$ cat src/rtl/lifo_pop_reader_pkg.sv
// Shared definitions for the LIFO pop reader: controller states and default widths.
package lifo_pop_reader_pkg;

  localparam int unsigned DEF_DATA_W = 10;
  localparam int unsigned DEF_CNT_W  = 4;

  typedef enum logic [1:0] {
    ST_IDLE  = 2'd0,
    ST_ISSUE = 2'd1,
    ST_WAIT  = 2'd2,
    ST_FLUSH = 2'd3
  } state_t;

endpackage

$ cat src/rtl/lifo_pop_reader_if.sv
// Control, LIFO read-port and output-stream signals of the pop reader.
interface lifo_pop_reader_if #(
  parameter int unsigned DATA_W = lifo_pop_reader_pkg::DEF_DATA_W,
  parameter int unsigned CNT_W  = lifo_pop_reader_pkg::DEF_CNT_W
);

  logic              start;
  logic [CNT_W-1:0]  req_count;
  logic              busy;
  logic              done;
  logic [CNT_W-1:0]  popped_count;
  logic              empty_seen;
  logic              lifo_read;
  logic              lifo_write_mon;
  logic [DATA_W-1:0] lifo_dataout;
  logic              lifo_val;
  logic [DATA_W-1:0] out_data;
  logic              out_valid;
  logic              out_ready;

  modport slave (
    input  start, req_count, lifo_write_mon, lifo_dataout, lifo_val, out_ready,
    output busy, done, popped_count, empty_seen, lifo_read, out_data, out_valid
  );

  modport master (
    output start, req_count, lifo_write_mon, lifo_dataout, lifo_val, out_ready,
    input  busy, done, popped_count, empty_seen, lifo_read, out_data, out_valid
  );

endinterface

$ cat src/rtl/lifo_pop_reader_out_reg.sv
// Single-entry valid/ready holding register for popped words.
module lifo_out_reg #(
  parameter int unsigned DATA_W = lifo_pop_reader_pkg::DEF_DATA_W
) (
  input  logic              clock,
  input  logic              reset_n,
  input  logic              i_load,
  input  logic [DATA_W-1:0] i_data,
  input  logic              i_ready,
  output logic              o_valid,
  output logic [DATA_W-1:0] o_data
);

  logic              r_valid;
  logic [DATA_W-1:0] r_data;

  always_ff @(posedge clock or negedge reset_n) begin
    if (!reset_n) begin
      r_valid <= 1'b0;
      r_data  <= '0;
    end else if (i_load) begin
      r_valid <= 1'b1;
      r_data  <= i_data;
    end else if (r_valid && i_ready) begin
      r_valid <= 1'b0;
    end
  end

  assign o_valid = r_valid;
  assign o_data  = r_data;

endmodule

$ cat src/rtl/lifo_pop_reader.sv
// Drains up to req_count words from a LIFO read port into a valid/ready stream.
module lifo_pop_reader
  import lifo_pop_reader_pkg::*;
#(
  parameter int unsigned DATA_W = DEF_DATA_W,
  parameter int unsigned CNT_W  = DEF_CNT_W
) (
  input  logic             clock,
  input  logic             reset_n,
  lifo_pop_reader_if.slave bus
);

  state_t            r_state;
  state_t            w_next;
  logic [CNT_W-1:0]  r_req;
  logic [CNT_W-1:0]  r_popped;
  logic              r_empty_seen;
  logic [CNT_W-1:0]  w_popped_inc;
  logic              w_target;
  logic              w_accept;
  logic              w_read;
  logic              w_done;
  logic              w_load;
  logic              w_out_valid;
  logic [DATA_W-1:0] w_out_data;

  assign w_accept     = (r_state == ST_IDLE) && bus.start;
  assign w_popped_inc = r_popped + 1'b1;
  // req_count of zero means "until empty", bounded by the counter saturating.
  assign w_target     = (r_req != '0) ? (w_popped_inc == r_req) : (&w_popped_inc);

  always_ff @(posedge clock or negedge reset_n) begin
    if (!reset_n) r_state <= ST_IDLE;
    else          r_state <= w_next;
  end

  always_comb begin
    w_next = r_state;
    w_read = 1'b0;
    w_done = 1'b0;
    w_load = 1'b0;
    case (r_state)
      ST_IDLE: begin
        if (bus.start) w_next = ST_ISSUE;
      end
      // Only strobe when the holding register is guaranteed free at the response.
      ST_ISSUE: begin
        if (!bus.lifo_write_mon && (!w_out_valid || bus.out_ready)) begin
          w_read = 1'b1;
          w_next = ST_WAIT;
        end
      end
      ST_WAIT: begin
        if (bus.lifo_val) begin
          w_load = 1'b1;
          w_next = w_target ? ST_FLUSH : ST_ISSUE;
        end else begin
          w_next = ST_FLUSH;
        end
      end
      ST_FLUSH: begin
        if (!w_out_valid) begin
          w_done = 1'b1;
          w_next = ST_IDLE;
        end
      end
      default: w_next = ST_IDLE;
    endcase
  end

  always_ff @(posedge clock or negedge reset_n) begin
    if (!reset_n) begin
      r_req        <= '0;
      r_popped     <= '0;
      r_empty_seen <= 1'b0;
    end else if (w_accept) begin
      r_req        <= bus.req_count;
      r_popped     <= '0;
      r_empty_seen <= 1'b0;
    end else if (r_state == ST_WAIT) begin
      if (bus.lifo_val) r_popped     <= w_popped_inc;
      else              r_empty_seen <= 1'b1;
    end
  end

  lifo_out_reg #(.DATA_W(DATA_W)) u_out_reg (
    .clock   (clock),
    .reset_n (reset_n),
    .i_load  (w_load),
    .i_data  (bus.lifo_dataout),
    .i_ready (bus.out_ready),
    .o_valid (w_out_valid),
    .o_data  (w_out_data)
  );

  assign bus.busy         = (r_state != ST_IDLE);
  assign bus.done         = w_done;
  assign bus.popped_count = r_popped;
  assign bus.empty_seen   = r_empty_seen;
  assign bus.lifo_read    = w_read;
  assign bus.out_data     = w_out_data;
  assign bus.out_valid    = w_out_valid;

endmodule

$ cat src/flat_wrapper.sv
// flat-port wrapper written by rule: the top's interface ports become plain ports
module lifo_pop_reader_flat import lifo_pop_reader_pkg::*;
#(
  parameter int unsigned DATA_W = DEF_DATA_W,
  parameter int unsigned CNT_W  = DEF_CNT_W
)
  (clock, reset_n, bus_start, bus_req_count, bus_lifo_write_mon, bus_lifo_dataout, bus_lifo_val, bus_out_ready, bus_busy, bus_done, bus_popped_count, bus_empty_seen, bus_lifo_read, bus_out_data, bus_out_valid);
  lifo_pop_reader_if #(.DATA_W(DATA_W), .CNT_W(CNT_W)) bus_i ();
  input  logic clock;
  input  logic reset_n;
  input wire logic [$bits(bus_i.start)-1:0] bus_start;
  input wire logic [$bits(bus_i.req_count)-1:0] bus_req_count;
  input wire logic [$bits(bus_i.lifo_write_mon)-1:0] bus_lifo_write_mon;
  input wire logic [$bits(bus_i.lifo_dataout)-1:0] bus_lifo_dataout;
  input wire logic [$bits(bus_i.lifo_val)-1:0] bus_lifo_val;
  input wire logic [$bits(bus_i.out_ready)-1:0] bus_out_ready;
  output wire logic [$bits(bus_i.busy)-1:0] bus_busy;
  output wire logic [$bits(bus_i.done)-1:0] bus_done;
  output wire logic [$bits(bus_i.popped_count)-1:0] bus_popped_count;
  output wire logic [$bits(bus_i.empty_seen)-1:0] bus_empty_seen;
  output wire logic [$bits(bus_i.lifo_read)-1:0] bus_lifo_read;
  output wire logic [$bits(bus_i.out_data)-1:0] bus_out_data;
  output wire logic [$bits(bus_i.out_valid)-1:0] bus_out_valid;
  assign bus_i.start = bus_start;
  assign bus_i.req_count = bus_req_count;
  assign bus_i.lifo_write_mon = bus_lifo_write_mon;
  assign bus_i.lifo_dataout = bus_lifo_dataout;
  assign bus_i.lifo_val = bus_lifo_val;
  assign bus_i.out_ready = bus_out_ready;
  assign bus_busy = bus_i.busy;
  assign bus_done = bus_i.done;
  assign bus_popped_count = bus_i.popped_count;
  assign bus_empty_seen = bus_i.empty_seen;
  assign bus_lifo_read = bus_i.lifo_read;
  assign bus_out_data = bus_i.out_data;
  assign bus_out_valid = bus_i.out_valid;
  lifo_pop_reader #(.DATA_W(DATA_W), .CNT_W(CNT_W)) u_core (.clock(clock), .reset_n(reset_n), .bus(bus_i));
endmodule
$ cat config.mk
export PLATFORM = asap7
export DESIGN_NAME = lifo_pop_reader_flat
export DESIGN_NICKNAME = d
export VERILOG_FILES = /design/src/rtl/lifo_pop_reader_pkg.sv /design/src/rtl/lifo_pop_reader_if.sv /design/src/rtl/lifo_pop_reader_out_reg.sv /design/src/rtl/lifo_pop_reader.sv /design/src/flat_wrapper.sv
export SDC_FILE = /design/constraint.sdc
export NUM_CORES = 1
export LEC_CHECK = 0
export BUFFER_PORTS_ARGS = -buffer_cell BUFx2_ASAP7_75t_R
export CORE_UTILIZATION = 50
export CORNER = WC
export CTS_CLUSTER_SIZE = 20
export DETAILED_ROUTE_END_ITERATION = 10
export GPL_TIMING_DRIVEN = 0
export PLACE_DENSITY = 0.78
export SLEW_MARGIN = 20
export SYNTH_ARGS = -nofsm -noshare
export SYNTH_HDL_FRONTEND = slang
export SYNTH_SLANG_ARGS = --single-unit
$ cat constraint.sdc
# times in ps, capacitances in fF
create_clock -name clock -period 520 [get_ports clock]
set_input_delay 0 -clock clock [delete_from_list [all_inputs] [get_ports clock]]
set_output_delay 0 -clock clock [all_outputs]
set_load 10 [all_outputs]
After elaboration in Yosys (flattened, before gate mapping)
Cells that the tools add are included.

RAM bits: 0. Logic and storage cells: 52. ROM bits: 0. Input bits: 20. Register bits: 22. Bits in latches: 0. Output and inout port bits: 19. Memories: 0.

Add/subtract/negate cells: 1. Shift-type cells: 0. Multipliers: 0. Bitwise gates (word level): 0. Reduce and logical (&&, ||, !) cells: 16. Equality and inequality tests: 8. $lt $le $gt $ge: 0. Muxes and demuxes: 21. Divide/modulo/power cells: 0.

Operators with widths (count): two-way mux 1 bit (12); two-way mux 4 bit (3); two-way mux 2 bit (5); case mux 2 bit (4 select lines) (1); nonzero test 2 bit (4); adder 4 x 1 -> 4 bit, second input constant (1); equality test 2 bit, second input constant (2); equality test 4 bit (1); != test 2 x 1 -> 1 bit, second input constant (2); != test 2 bit, second input constant (2); AND reduction 2 bit (2); AND reduction 4 bit (1); nonzero test 4 bit (1); logical AND 1 bit (3); AND reduction 3 bit (1); equality test 2 x 1 -> 1 bit, second input constant (1); zero test 1 bit (2); zero test 2 bit (1); logical OR 1 bit (1).

Depth between registers and ports, before layout
Gate-level depths: netlist of the first run.

Depth in word-level cells: 6. Gate-level depth with buffers: 6. Depth with buffers taken out: 5.

Modules after synthesis
From an unflattened synthesis of the first run, not the netlist that was laid out.

Cell total of the unflattened synthesis: 126. Area total of the unflattened synthesis: 17.306 um^2.

By module, submodules not included: lifo_pop_reader (area each 10.221 um^2, instances 1, cells each 79, sequential area each 4.170 um^2); lifo_out_reg (area each 7.086 um^2, instances 1, cells each 47, sequential area each 4.170 um^2).

Worst setup path before layout of the first run
No wires, ideal clock.

Path type: reg2reg. Start: register u_core.r_popped[0], in the netlist u_core.bus.popped_count[0]. End: register u_core.r_state[1]. Arrival time: 368.8 ps. Slack: 138.8 ps. Period minus slack after synthesis: 381.2 ps. Data required time: 507.6 ps. Library setup time: 12.4 ps. Stages on the path, launching flop included: 5. Buffers on the path: 0. Cells stage by stage: DFFASRHQNx1 INVx1 OA211x2 OA211x2 OA22x2.

Word-level cells in the longest chain between the ends: 6. Elaborated cells between the ends (all ways): 7. Those cells by class: add/sub: 1; eq/ne: 1; mux: 4; reduce/logical: 1.

RTL lines: start, declared (RTL line lifo_pop_reader.sv:16) `logic [CNT_W-1:0] r_popped;`; start signal, assigned (RTL line lifo_pop_reader.sv:81) `if (bus.lifo_val) r_popped <= w_popped_inc;`; adder 4 x 1 -> 4 bit (*) (RTL line lifo_pop_reader.sv:28) `assign w_popped_inc = r_popped + 1'b1;`; equality test 4 bit / AND reduction 4 bit (equally long branches) (RTL line lifo_pop_reader.sv:30) `assign w_target = (r_req != '0) ? (w_popped_inc == r_req) : (&w_popped_inc);`; two-way mux 1 bit (*) (RTL line lifo_pop_reader.sv:30); two-way mux 2 bit (*) (RTL line lifo_pop_reader.sv:56) `w_next = w_target ? ST_FLUSH : ST_ISSUE;`; two-way mux 2 bit (*) (RTL line lifo_pop_reader.sv:54) `if (bus.lifo_val) begin`; case mux 2 bit (4 select lines) (*) (RTL line lifo_pop_reader.sv:42) `case (r_state)`; end signal, assigned (RTL line lifo_pop_reader.sv:34) `else r_state <= w_next;`; end, declared (RTL line lifo_pop_reader.sv:13) `state_t r_state;`.

Mark *: on every way between the ends. The rest lies on a longest branch, timed or not. A chain may end at the register's enable or synchronous reset.

Worst setup path after layout of the first run
Start: register u_core.r_state[0]. End: output bus_lifo_read.

Word-level cells in the longest chain between the ends: 2.

RTL lines: equality test 2 x 1 -> 1 bit (RTL line lifo_pop_reader.sv:42); two-way mux 1 bit (RTL line lifo_pop_reader.sv:42); end, declared (RTL line flat_wrapper.sv:21) `output wire logic [$bits(bus_i.lifo_read)-1:0] bus_lifo_read;`.

No other way between the ends.

==> results of run 1 <==
-- area by class of cell --
| type | count | share of cell area |
|---|---|---|
| repair buffers | 81 | 0.236 |
| plain buffers | 6 | 0.0204 |
| tie cells | 22 | 0.0385 |
| well taps | 42 | 0.0490 |
| flip-flops and latches | 22 | 0.334 |
| inverters | 22 | 0.0391 |
| multi-input cells | 67 | 0.271 |
| clock inverters | 1 | 0.00292 |
| clock buffers | 3 | 0.00875 |
-- sequential cells by signal (all words and copies together) (netlist names) --
signal                    flops
u_core.r_state                2
u_core.r_req                  4
u_core.bus.empty_seen         1
u_core.bus.popped_count       4
u_core.u_out_reg.o_data      10
u_core.u_out_reg.o_valid      1
-- kinds of logic after synthesis --
kind of cell,Yosys count
AOI/OAI and AO/OA,34
and+or+nand+nor,29
buffers and inverters,28
DFF,22
xor gates and xnor gates,4
other,1
-- power groups by stage --
stage               sequential [W]  clock [W]  combinational (W)
finish                   0.0000703  0.0000177           0.000137
global route             0.0000713  0.0000192           0.000142
global placement         0.0000713          0           0.000129
floorplan                0.0000699          0           0.000108
detailed placement       0.0000715          0           0.000130
CTS                      0.0000703  0.0000179           0.000137
-- routing by layer --
| layer | global-route usage | vias to the layer above |
|---|---|---|
| M1 | - | 561 |
| M2 | 0.138 | 722 |
| M3 | 0.162 | 91 |
| M4 | 0.0315 | 24 |
| M5 | 0.0283 | 0 |
| M6 | 0 | 0 |
| M7 | 0 | - |
-- layout by cell type (no fill, tap or decap), drive strengths merged --
master,synthesis,final
AND2,12,12
AND3,3,3
AND4,2,2
AO21,18,18
AOI21,3,3
AOI211,1,1
BUF,6,90
DFFASRHQN,22,22
INV,22,23
NAND2,3,3
NOR2,6,6
OA21,3,3
OA211,4,4
OA22,1,1
OAI21,2,2
OAI22,2,2
OR2,2,2
OR3,1,1
TIEHI,1,22
XNOR2,4,4
-- metrics by stage --
| step | util | hold WS (ps) |
|---|---|---|
| global placement | 0.664 | 20.2 |
| detailed placement | 0.664 | 20.9 |
| CTS | 0.763 | 0.240 |
| finish | 0.770 | 4.31 |
| global route | 0.770 | 2.23 |
| floorplan | - | -28.2 |
-- cell usage after synthesis --
cell / count / area share
AND3x1: 3 / 0.016
NOR2x1: 6 / 0.032
BUFx6f: 1 / 0.0088
AO21x1: 18 / 0.095
AOI211x1: 1 / 0.011
OR2x2: 2 / 0.011
OR3x1: 1 / 0.0053
XNOR2x1: 2 / 0.021
XNOR2x2: 2 / 0.019
BUFx2: 5 / 0.022
INVx1: 21 / 0.055
AND4x1: 2 / 0.012
AOI21x1: 3 / 0.021
OA22x2: 1 / 0.0088
NAND2x1: 3 / 0.016
DFFASRHQNx1: 22 / 0.50
AND2x2: 12 / 0.063
TIEHIx1: 1 / 0.0026
OAI22x1: 2 / 0.018
OA21x2: 3 / 0.018
OA211x2: 4 / 0.028
OAI21x1: 2 / 0.014
INVx2: 1 / 0.0035
-- critical path: cells and delay by family (launching register included) --
kind | cells | cell delay [ps]
buffers and inverters | 2 | 92
AND/OR/NAND/NOR | 1 | 34
AO/OA/AOI/OAI | 1 | 67
flip-flops | 1 | 134
-- path summary, 6_finish.rpt --
kind	to	slack, ps	cells past startpoint
worst max-delay path	bus_lifo_read	120	4
worst min register to register	u_core.bus.popped_count[2]	98	1
worst max register to register	u_core.r_state[1]	130	6
max in group asynchronous	u_core.r_req[3]	473	4
worst min-delay path	u_core.u_out_reg.o_valid	4	5
min in group asynchronous	u_core.u_out_reg.o_data[0]	6	4
-- timing repair --
| item | CTS | global route |
|---|---|---|
| hold buffers | 40 | 3 |
| setup buffers | 0 | 0 |
| endpoints found under the hold margin | 40 | 3 |
==> flow_metrics.py, run 1 <==
metrics = {
    "layout": {
        "nFillCells": 157,
        "area_growth_pct": 50.1,
        "multi_input_area_um2": 6.78,
        "seq_area_um2": 8.34,
        "n_antenna_cell": 0,
        "design_area_um2": 25.0,
        "layoutNonFillerInstCount": 266,
        "layout.nets": 245,
        "drive_gt1_frac": 0.518,
    },
    "timing": {
        "final.period_utilization": 0.769,
        "worst_slack_ps": 120,
        "hold_violations": 0,
        "period_minus_slack_ps": 400,
        "clock-skew-final_ps": 6.71,
        "setup_tns_ps": 0,
        "drv_slew": 0,
        "setup_violations": 0,
        "fmaxAchievable_ghz": 2.50,
        "slew_headroom": 0.554,
        "tightest_slew_ps": 143,
        "rsz0062_at_grt": "no",
    },
    "power": {
        "p_switching_w": 0.000112,
        "p_int_w": 0.000114,
        "peakVddDrop_mv": 8.07,
        "p_leak_nw": 262,
        "switching_share": 0.495,
        "power.total_w": 0.000225,
        "p_seq_frac": 0.312,
        "power_frac_comb": 0.609,
        "p_clk_frac": 0.079,
        "power_density_nw_per_um2": 9020,
    },
    "placement": {
        "place_inst": 219,
        "dp_slack_ps": 137,
        "globalplace.congestion": 0.489,
        "place_area_um2": 21.6,
        "port-buffer-count": 38,
        "dp.final_hpwl_um": 245,
    },
    "yosys": {
        "synth_fa_ha_area_frac": 0,
        "ys_types": 23,
        "synth-seq-cells": 22,
        "seq_area_frac_synth": 0.501,
        "synthXorXnorAreaFrac": 0.0403,
        "syn_avg_cell_area_um2": 0.141,
        "syn_area_um2": 16.7,
        "synthSimpleGateAreaFrac": 0.154,
        "yosys_warnings": 1,
        "synthCells": 118,
        "synth_compound_area_frac": 0.213,
        "synth_comb_area_leader": "compound AO/OA/AOI/OAI gates",
    },
    "floorplanning": {
        "rows": 21,
        "die_x_um": 7.77,
        "start_util": 0.513,
        "ios": 39,
        "dieArea_um2": 60.4,
        "die_h_um": 7.77,
        "fp.coreArea_um2": 32.5,
    },
    "clock_tree": {
        "cts_buffers": 3,
        "cts.htree.levels": 1,
        "clock_sinks": 22,
        "cts_tree": "done",
        "cts.clk_slew.worst_paths_ps": 60,
        "cts_resized": 0,
        "clock_latency_ps": 71,
        "cts_root_buf": "BUFx2",
        "ctsLongestPathBuffers": 2,
    },
    "worst_setup_path": {
        "worstPathCellList": "INVx1 -> OA211x2 -> AND2x2 -> BUFx2",
        "r2r_start": "u_core.bus.popped_count[1]",
        "crit_type": "register to primary output",
        "crit_fanout": 7,
        "max_stage_delay_ps": 134,
        "end_kind": "primary output",
        "crit_required_ps": 520,
        "critical_path_arrival_ps": 400,
        "start_kind": "register",
        "crit_slowest_cell": "DFFASRHQNx1",
        "crit_start": "u_core.r_state[0]",
    },
    "routing": {
        "postRouteAntennaNets": 0,
        "drc": 0,
        "wire_per_inst_um": 1.30,
        "routed_via_density": 5.26,
        "vias": 1398,
        "m4WireLength_um": 36,
        "wl_um": 346,
        "dr.max_layer_used": "M5",
        "first_pass_iters": 2,
        "wl_m3_um": 178,
        "routedLengthm2_um": 109,
        "drt_iter0_drc": 28,
    },
    "grt": {
        "grt.total_usage": 0.0736,
        "grt_pass1_vias": 1389,
        "overflow": 0,
        "grt_max_degree": 23,
        "grt_pass1_wl_um": 566,
    },
    "run_status": {
        "run_status": "completed",
    },
    "hold_path": {
        "worstHoldStart": "bus_out_ready",
        "hp-class": "primary input to register",
    },
    "flow_run": {
        "maxCapViolations": 0,
    },
}
(Power assumes the default switching activity.)
==> run 2: changes to the inputs <==
- ABC_AREA: unset -> 1
- CORE_UTILIZATION: 50 -> 48
- PLACE_DENSITY: 0.78 -> 0.77
- clock period: 520 -> 350 ps (I/O delays scaled with it)
==> flow_metrics.py, run 2 <==
metrics = {
    "floorplanning": {
        "die_h_um": 8.27,
        "rows": 22,
        "fp.coreArea_um2": 36.9,
        "die_x_um": 8.27,
        "ios": 39,
        "start_util": 0.512,
        "dieArea_um2": 68.5,
    },
    "grt": {
        "grt_pass1_wl_um": 660,
        "grt.total_usage": 0.0774,
        "grt_max_degree": 23,
        "grt_pass1_vias": 1613,
        "overflow": 0,
    },
    "clock_tree": {
        "clock_latency_ps": 74,
        "clock_sinks": 22,
        "cts.htree.levels": 1,
        "cts_buffers": 3,
        "ctsLongestPathBuffers": 2,
        "cts_tree": "done",
        "cts_root_buf": "BUFx2",
        "cts_resized": 0,
        "cts.clk_slew.worst_paths_ps": 64,
    },
    "yosys": {
        "syn_area_um2": 18.9,
        "synthXorXnorAreaFrac": 0.0262,
        "synthSimpleGateAreaFrac": 0.235,
        "synth_compound_area_frac": 0.167,
        "synth.largest_area_cell": "DFFASRHQNx1",
        "synth.most_common_cell": "INVx1",
        "synth-seq-cells": 22,
        "synthTopCellsByCount": "25 x INVx1, 22 x DFFASRHQNx1, 19 x AO21x1, 19 x NOR2x1, 9 x NAND2x1",
        "ys_types": 26,
        "synth_fa_ha_area_frac": 0,
        "synthFlopType": "DFFASRHQNx1",
        "synth_area_leaders": "DFFASRHQNx1 44%, AO21x1 8.8%, NOR2x1 8.8%",
        "yosys_warnings": 1,
        "synth_top_area_frac": 0.441,
        "syn_avg_cell_area_um2": 0.134,
        "seq_area_frac_synth": 0.441,
        "ys_async_sr_fraction": 1.00,
        "synthCells": 141,
        "synth_comb_area_leader": "simple AND/OR/NAND/NOR gates",
    },
    "layout": {
        "design_area_um2": 28.3,
        "layout_common_cells": "94 x BUFx2, 24 x INVx1, 22 x DFFASRHQNx1, 22 x TIEHIx1",
        "n_antenna_cell": 0,
        "final_common_cell": "BUFx2",
        "largest_reg_flops": 10,
        "area_growth_pct": 49.7,
        "layout.nets": 280,
        "drive_gt1_frac": 0.479,
    },
    "routing": {
        "routedLengthm2_um": 132,
        "m4WireLength_um": 35,
        "drc": 0,
        "wl_um": 405,
        "postRouteAntennaNets": 0,
        "wl_m3_um": 206,
        "wire_per_inst_um": 1.34,
        "vias": 1601,
        "routed_via_density": 5.28,
        "first_pass_iters": 4,
        "drt_iter0_drc": 9,
    },
    "flow_run": {
        "maxCapViolations": 0,
    },
    "worst_setup_path": {
        "critPathCapture": "u_core.r_state[1]",
        "r2r_start": "u_core.bus.popped_count[0]",
        "end_kind": "register",
        "crit_start": "u_core.bus.popped_count[0]",
        "critical_path_arrival_ps": 394,
        "reg2reg_to": "u_core.r_state[1]",
        "crit_type": "register to register",
        "start_kind": "register",
        "rrSetupSlack_ps": 4,
        "crit_required_ps": 398,
        "reg2reg_depth": 9,
        "crit_fanout": 7,
    },
    "placement": {
        "globalplace.congestion": 0.511,
        "place_area_um2": 24.0,
        "port-buffer-count": 38,
        "dp.final_hpwl_um": 272,
    },
    "timing": {
        "setup_violations": 0,
        "final.period_utilization": 0.989,
        "fmaxAchievable_ghz": 2.89,
        "whs_ps": 3.67,
        "drv_slew": 0,
        "slew_headroom": 0.547,
        "setup_tns_ps": 0,
        "clock-skew-final_ps": 8.22,
        "period_minus_slack_ps": 346,
        "hold_violations": 0,
        "tightest_slew_ps": 145,
        "rsz0062_at_grt": "yes",
    },
    "power": {
        "p_leak_nw": 283,
        "power_density_nw_per_um2": 15300,
        "power.total_w": 0.000434,
        "peakVddDrop_mv": 5.23,
    },
    "hold_path": {
        "hp-class": "primary input to asynchronous set/reset pin",
    },
    "run_status": {
        "run_status": "completed",
    },
}
==> run 2: cell count changes in the layout (fill, tap and decap cells not counted), sizes merged, moves of 4 or more <==
cell / delta
AND2: -9
AO32: +4
BUF: +17
INV: +7
NAND2: +7
NOR2: +16
OA211: -4
OAI21: +4
==> run 2: final cells by class <==
class / count / area, um^2
Buffer: 11 / 1.14
Clock buffer: 3 / 0.219
Clock inverter: 1 / 0.0729
Fill cell: 180 / 8.60
Inverter: 29 / 1.37
Multi-Input combinational cell: 78 / 8.09
Sequential cell: 22 / 8.34
Tap cell: 44 / 1.28
Tie cell: 22 / 0.962
Timing Repair Buffer: 93 / 6.81
==> run 2: worst min path at each step <==
stage / slack (ps) / cells past startpoint / end / startpoint
floorplan: -28 / 0 / u_core.bus.empty_seen / reset_n
global placement: 31 / 1 / u_core.r_state[0] / reset_n
detailed placement: 32 / 1 / u_core.r_state[0] / reset_n
CTS: 0.05 / 5 / u_core.r_state[1] / bus_lifo_write_mon
global route: 6 / 4 / u_core.bus.popped_count[1] / bus_lifo_val
finish: 4 / 4 / u_core.u_out_reg.o_data[5] / reset_n
==> run 2: logic make-up after synthesis <==
kind of cell              after synthesis
and+or+nand+nor                        43
other                                   1
DFF                                    22
buffers and inverters                  40
AOI/OAI and AO/OA                      32
xor gates and xnor gates                3
==> run 2: power by group <==
group	leakage, nW	switching [W]	internal (W)
combinational	230	0.000180	0.000111
clock	3.89	0.0000189	0.00000797
sequential	49.7	0.0000216	0.0000944
total	283	0.000221	0.000213
==> run 2: through the flow <==
step | setup WS, ps | instances | util
finish | 3.96 | 303 | 0.767
CTS | 3.91 | 301 | 0.762
floorplan | -27.1 | 162 | -
detailed placement | -10.0 | 244 | 0.649
global placement | -7.10 | 244 | 0.649
global route | -9.16 | 303 | 0.767
==> run 2: what timing repair did <==
item,in CTS,in global routing
endpoints found under the hold margin,40,1
pin swaps,0,1
hold buffers,52,1
setup buffers,1,1
setup endpoints to repair,16,3
==> run 2: worst max-delay path, stage by stage, from the launching register on <==
cell and delay [ps]:
DFFASRHQNx1 106, BUFx6f 42, XNOR2x1 37, INVx1 23, NAND2x1 17, AOI21x1 20, NAND2x1 16, OAI21x1 20
NAND2x1 18, AOI21x1 18
==> run 2: layer usage <==
layer  track usage  part of all wire  up-vias
M7               0                 0        -
M3           0.165              0.51       92
M5          0.0457             0.074        0
M2           0.140              0.33      842
M6               0                 0        0
M1               -                 -      641
M4          0.0276             0.086       26
==> run 3: changes to the inputs <==
- BUFFER_PORTS_ARGS: -buffer_cell BUFx2_ASAP7_75t_R -> -buffer_cell BUFx3_ASAP7_75t_R
==> flow_metrics.py, run 3 (synthesized netlist as in run 2, its figures left out) <==
metrics = {
    "worst_setup_path": {
        "start_kind": "register",
        "critical_path_arrival_ps": 405,
        "cpMostUsedCell": "AO21x1",
        "max_stage_delay_ps": 127,
        "crit_fanout": 4,
        "crit_type": "register to register",
        "crit_slowest_cell": "DFFASRHQNx1",
        "worstPathCellList": "NAND2x2 -> NOR2x1 -> AO21x1 -> AO21x1 -> XOR2x2",
        "cpLargestDelayFamily": "flip-flops",
        "end_kind": "register",
        "crit_required_ps": 403,
        "critical_path_buf_inv_count": 0,
    },
    "placement": {
        "port-buffer-count": 38,
        "place_inst": 244,
        "place_area_um2": 24.5,
        "globalplace.congestion": 0.513,
        "dp.final_hpwl_um": 274,
    },
    "timing": {
        "period_minus_slack_ps": 352,
        "final.period_utilization": 1.01,
        "fmaxAchievable_ghz": 2.84,
        "slew_headroom": 0.533,
        "worst_slack_ps": -1.80,
        "rsz0062_at_grt": "yes",
        "clock-skew-final_ps": 6.69,
        "drv_slew": 0,
        "hold_violations": 0,
        "tightest_slew_ps": 149,
        "setup_violations": 1,
        "setup_tns_ps": -1.80,
    },
    "routing": {
        "wire_per_inst_um": 1.36,
        "first_pass_iters": 2,
        "routed_via_density": 5.40,
        "drt_iter0_drc": 30,
        "wl_um": 415,
        "drc": 0,
        "postRouteAntennaNets": 0,
        "vias": 1652,
    },
    "layout": {
        "drive_gt1_frac": 0.492,
        "final_common_cell": "BUFx2",
        "final_core_util": 0.794,
        "area_growth_pct": 55.1,
        "largest_reg_flops": 10,
        "design_area_um2": 29.3,
        "n_antenna_cell": 0,
        "layout_common_cells": "58 x BUFx2, 45 x BUFx3, 22 x INVx1, 22 x DFFASRHQNx1, 22 x TIEHIx1",
        "layout.nets": 283,
        "layoutNonFillerInstCount": 306,
    },
    "run_status": {
        "violations": "setup timing",
        "run_status": "finished, violations left",
    },
    "clock_tree": {
        "clock_latency_ps": 72,
        "cts.clk_slew.worst_paths_ps": 60,
        "cts_root_buf": "BUFx2",
        "clock_sinks": 22,
        "ctsLongestPathBuffers": 2,
        "cts_buffers": 3,
        "cts_tree": "done",
        "cts.htree.levels": 1,
    },
    "floorplanning": {
        "rows": 22,
        "ios": 39,
        "die_h_um": 8.27,
        "fp.coreArea_um2": 36.9,
        "dieArea_um2": 68.5,
        "die_x_um": 8.27,
        "start_util": 0.512,
    },
    "flow_run": {
        "maxCapViolations": 0,
    },
    "power": {
        "peakVddDrop_mv": 5.81,
        "power_density_nw_per_um2": 15600,
        "power.total_w": 0.000458,
        "p_leak_nw": 316,
    },
    "grt": {
        "grt_pass1_wl_um": 677,
        "overflow": 0,
        "grt_pass1_vias": 1692,
        "grt.total_usage": 0.0779,
        "grt_max_degree": 23,
    },
    "hold_path": {
        "hp-class": "primary input to register",
    },
}
## run 3: cell types whose count changed in the layout (fill, tap and decap cells not counted)
cell / before / now
BUFx2: 94 / 58
BUFx3: 10 / 45
BUFx4f: 0 / 1
BUFx6f: 3 / 5
INVx1: 24 / 22
INVx2: 3 / 5
NOR2x2: 3 / 4
## run 3: path summary, 6_finish.rpt
kind	start	end	slack, ps	cells after the start
setup / recovery	u_core.r_state[1]	u_core.r_state[0]	-2	5
max in group asynchronous	reset_n	u_core.u_out_reg.o_data[0]	300	4
hold / removal	bus_lifo_val	u_core.bus.popped_count[1]	5	4
hold reg to reg	u_core.u_out_reg.o_data[7]	u_core.u_out_reg.o_data[7]	111	2
setup reg to reg	u_core.r_state[1]	u_core.r_state[0]	-2	5
min in group asynchronous	reset_n	u_core.r_state[1]	6	4
## run 3: layer usage
metal  global-route usage  routed length, um  vias to the layer above  part of all wire
M7                      0                  0                        -                 0
M6                      0                  0                        0                 0
M5                 0.0329                 24                        0             0.058
M4                 0.0276                 35                       23             0.084
M3                  0.175                221                       94              0.53
M2                  0.142                133                      887              0.32
M1                      -                  -                      648                 -
## run 3: layout make-up
class / instances / area, um^2
clock buffer: 3 / 0.219
timing repair buffer: 95 / 7.54
sequential: 22 / 8.34
multi-input combinational: 79 / 8.24
fill: 162 / 7.58
clock inverter: 1 / 0.0729
inverter: 29 / 1.40
tie: 22 / 0.962
tap: 44 / 1.28
buffer: 11 / 1.25
## run 3: where the power goes
part | internal, W | switching (W)
clock network | 0.00000798 | 0.0000183
logic | 0.000128 | 0.000186
registers | 0.0000944 | 0.0000226
## run 3: tightest hold or removal path, delay by kind of cell
| family | cells | cell delay (ps) |
|---|---|---|
| buf+inv | 3 | 77 |
| compound gates | 1 | 34 |
## run 3: what timing repair did
action | 4_1_cts | 5_1_grt
pin swaps | 2 | 4
hold buffers | 51 | 0
resized for setup | 1 | 6
setup endpoints to repair | 17 | 15
endpoints found under the hold margin | 40 | 0
gates cloned | 0 | 1
setup buffers | 2 | 4
## run 3: through the flow
step                      setup slack, ps  hold slack [ps]
final                               -1.80             5.41
after global routing                -13.0             5.39
after CTS                           0.164             2.59
after detailed placement            -11.0             17.7
after global placement              -6.07             16.6
after floorplan                     -27.1            -28.2
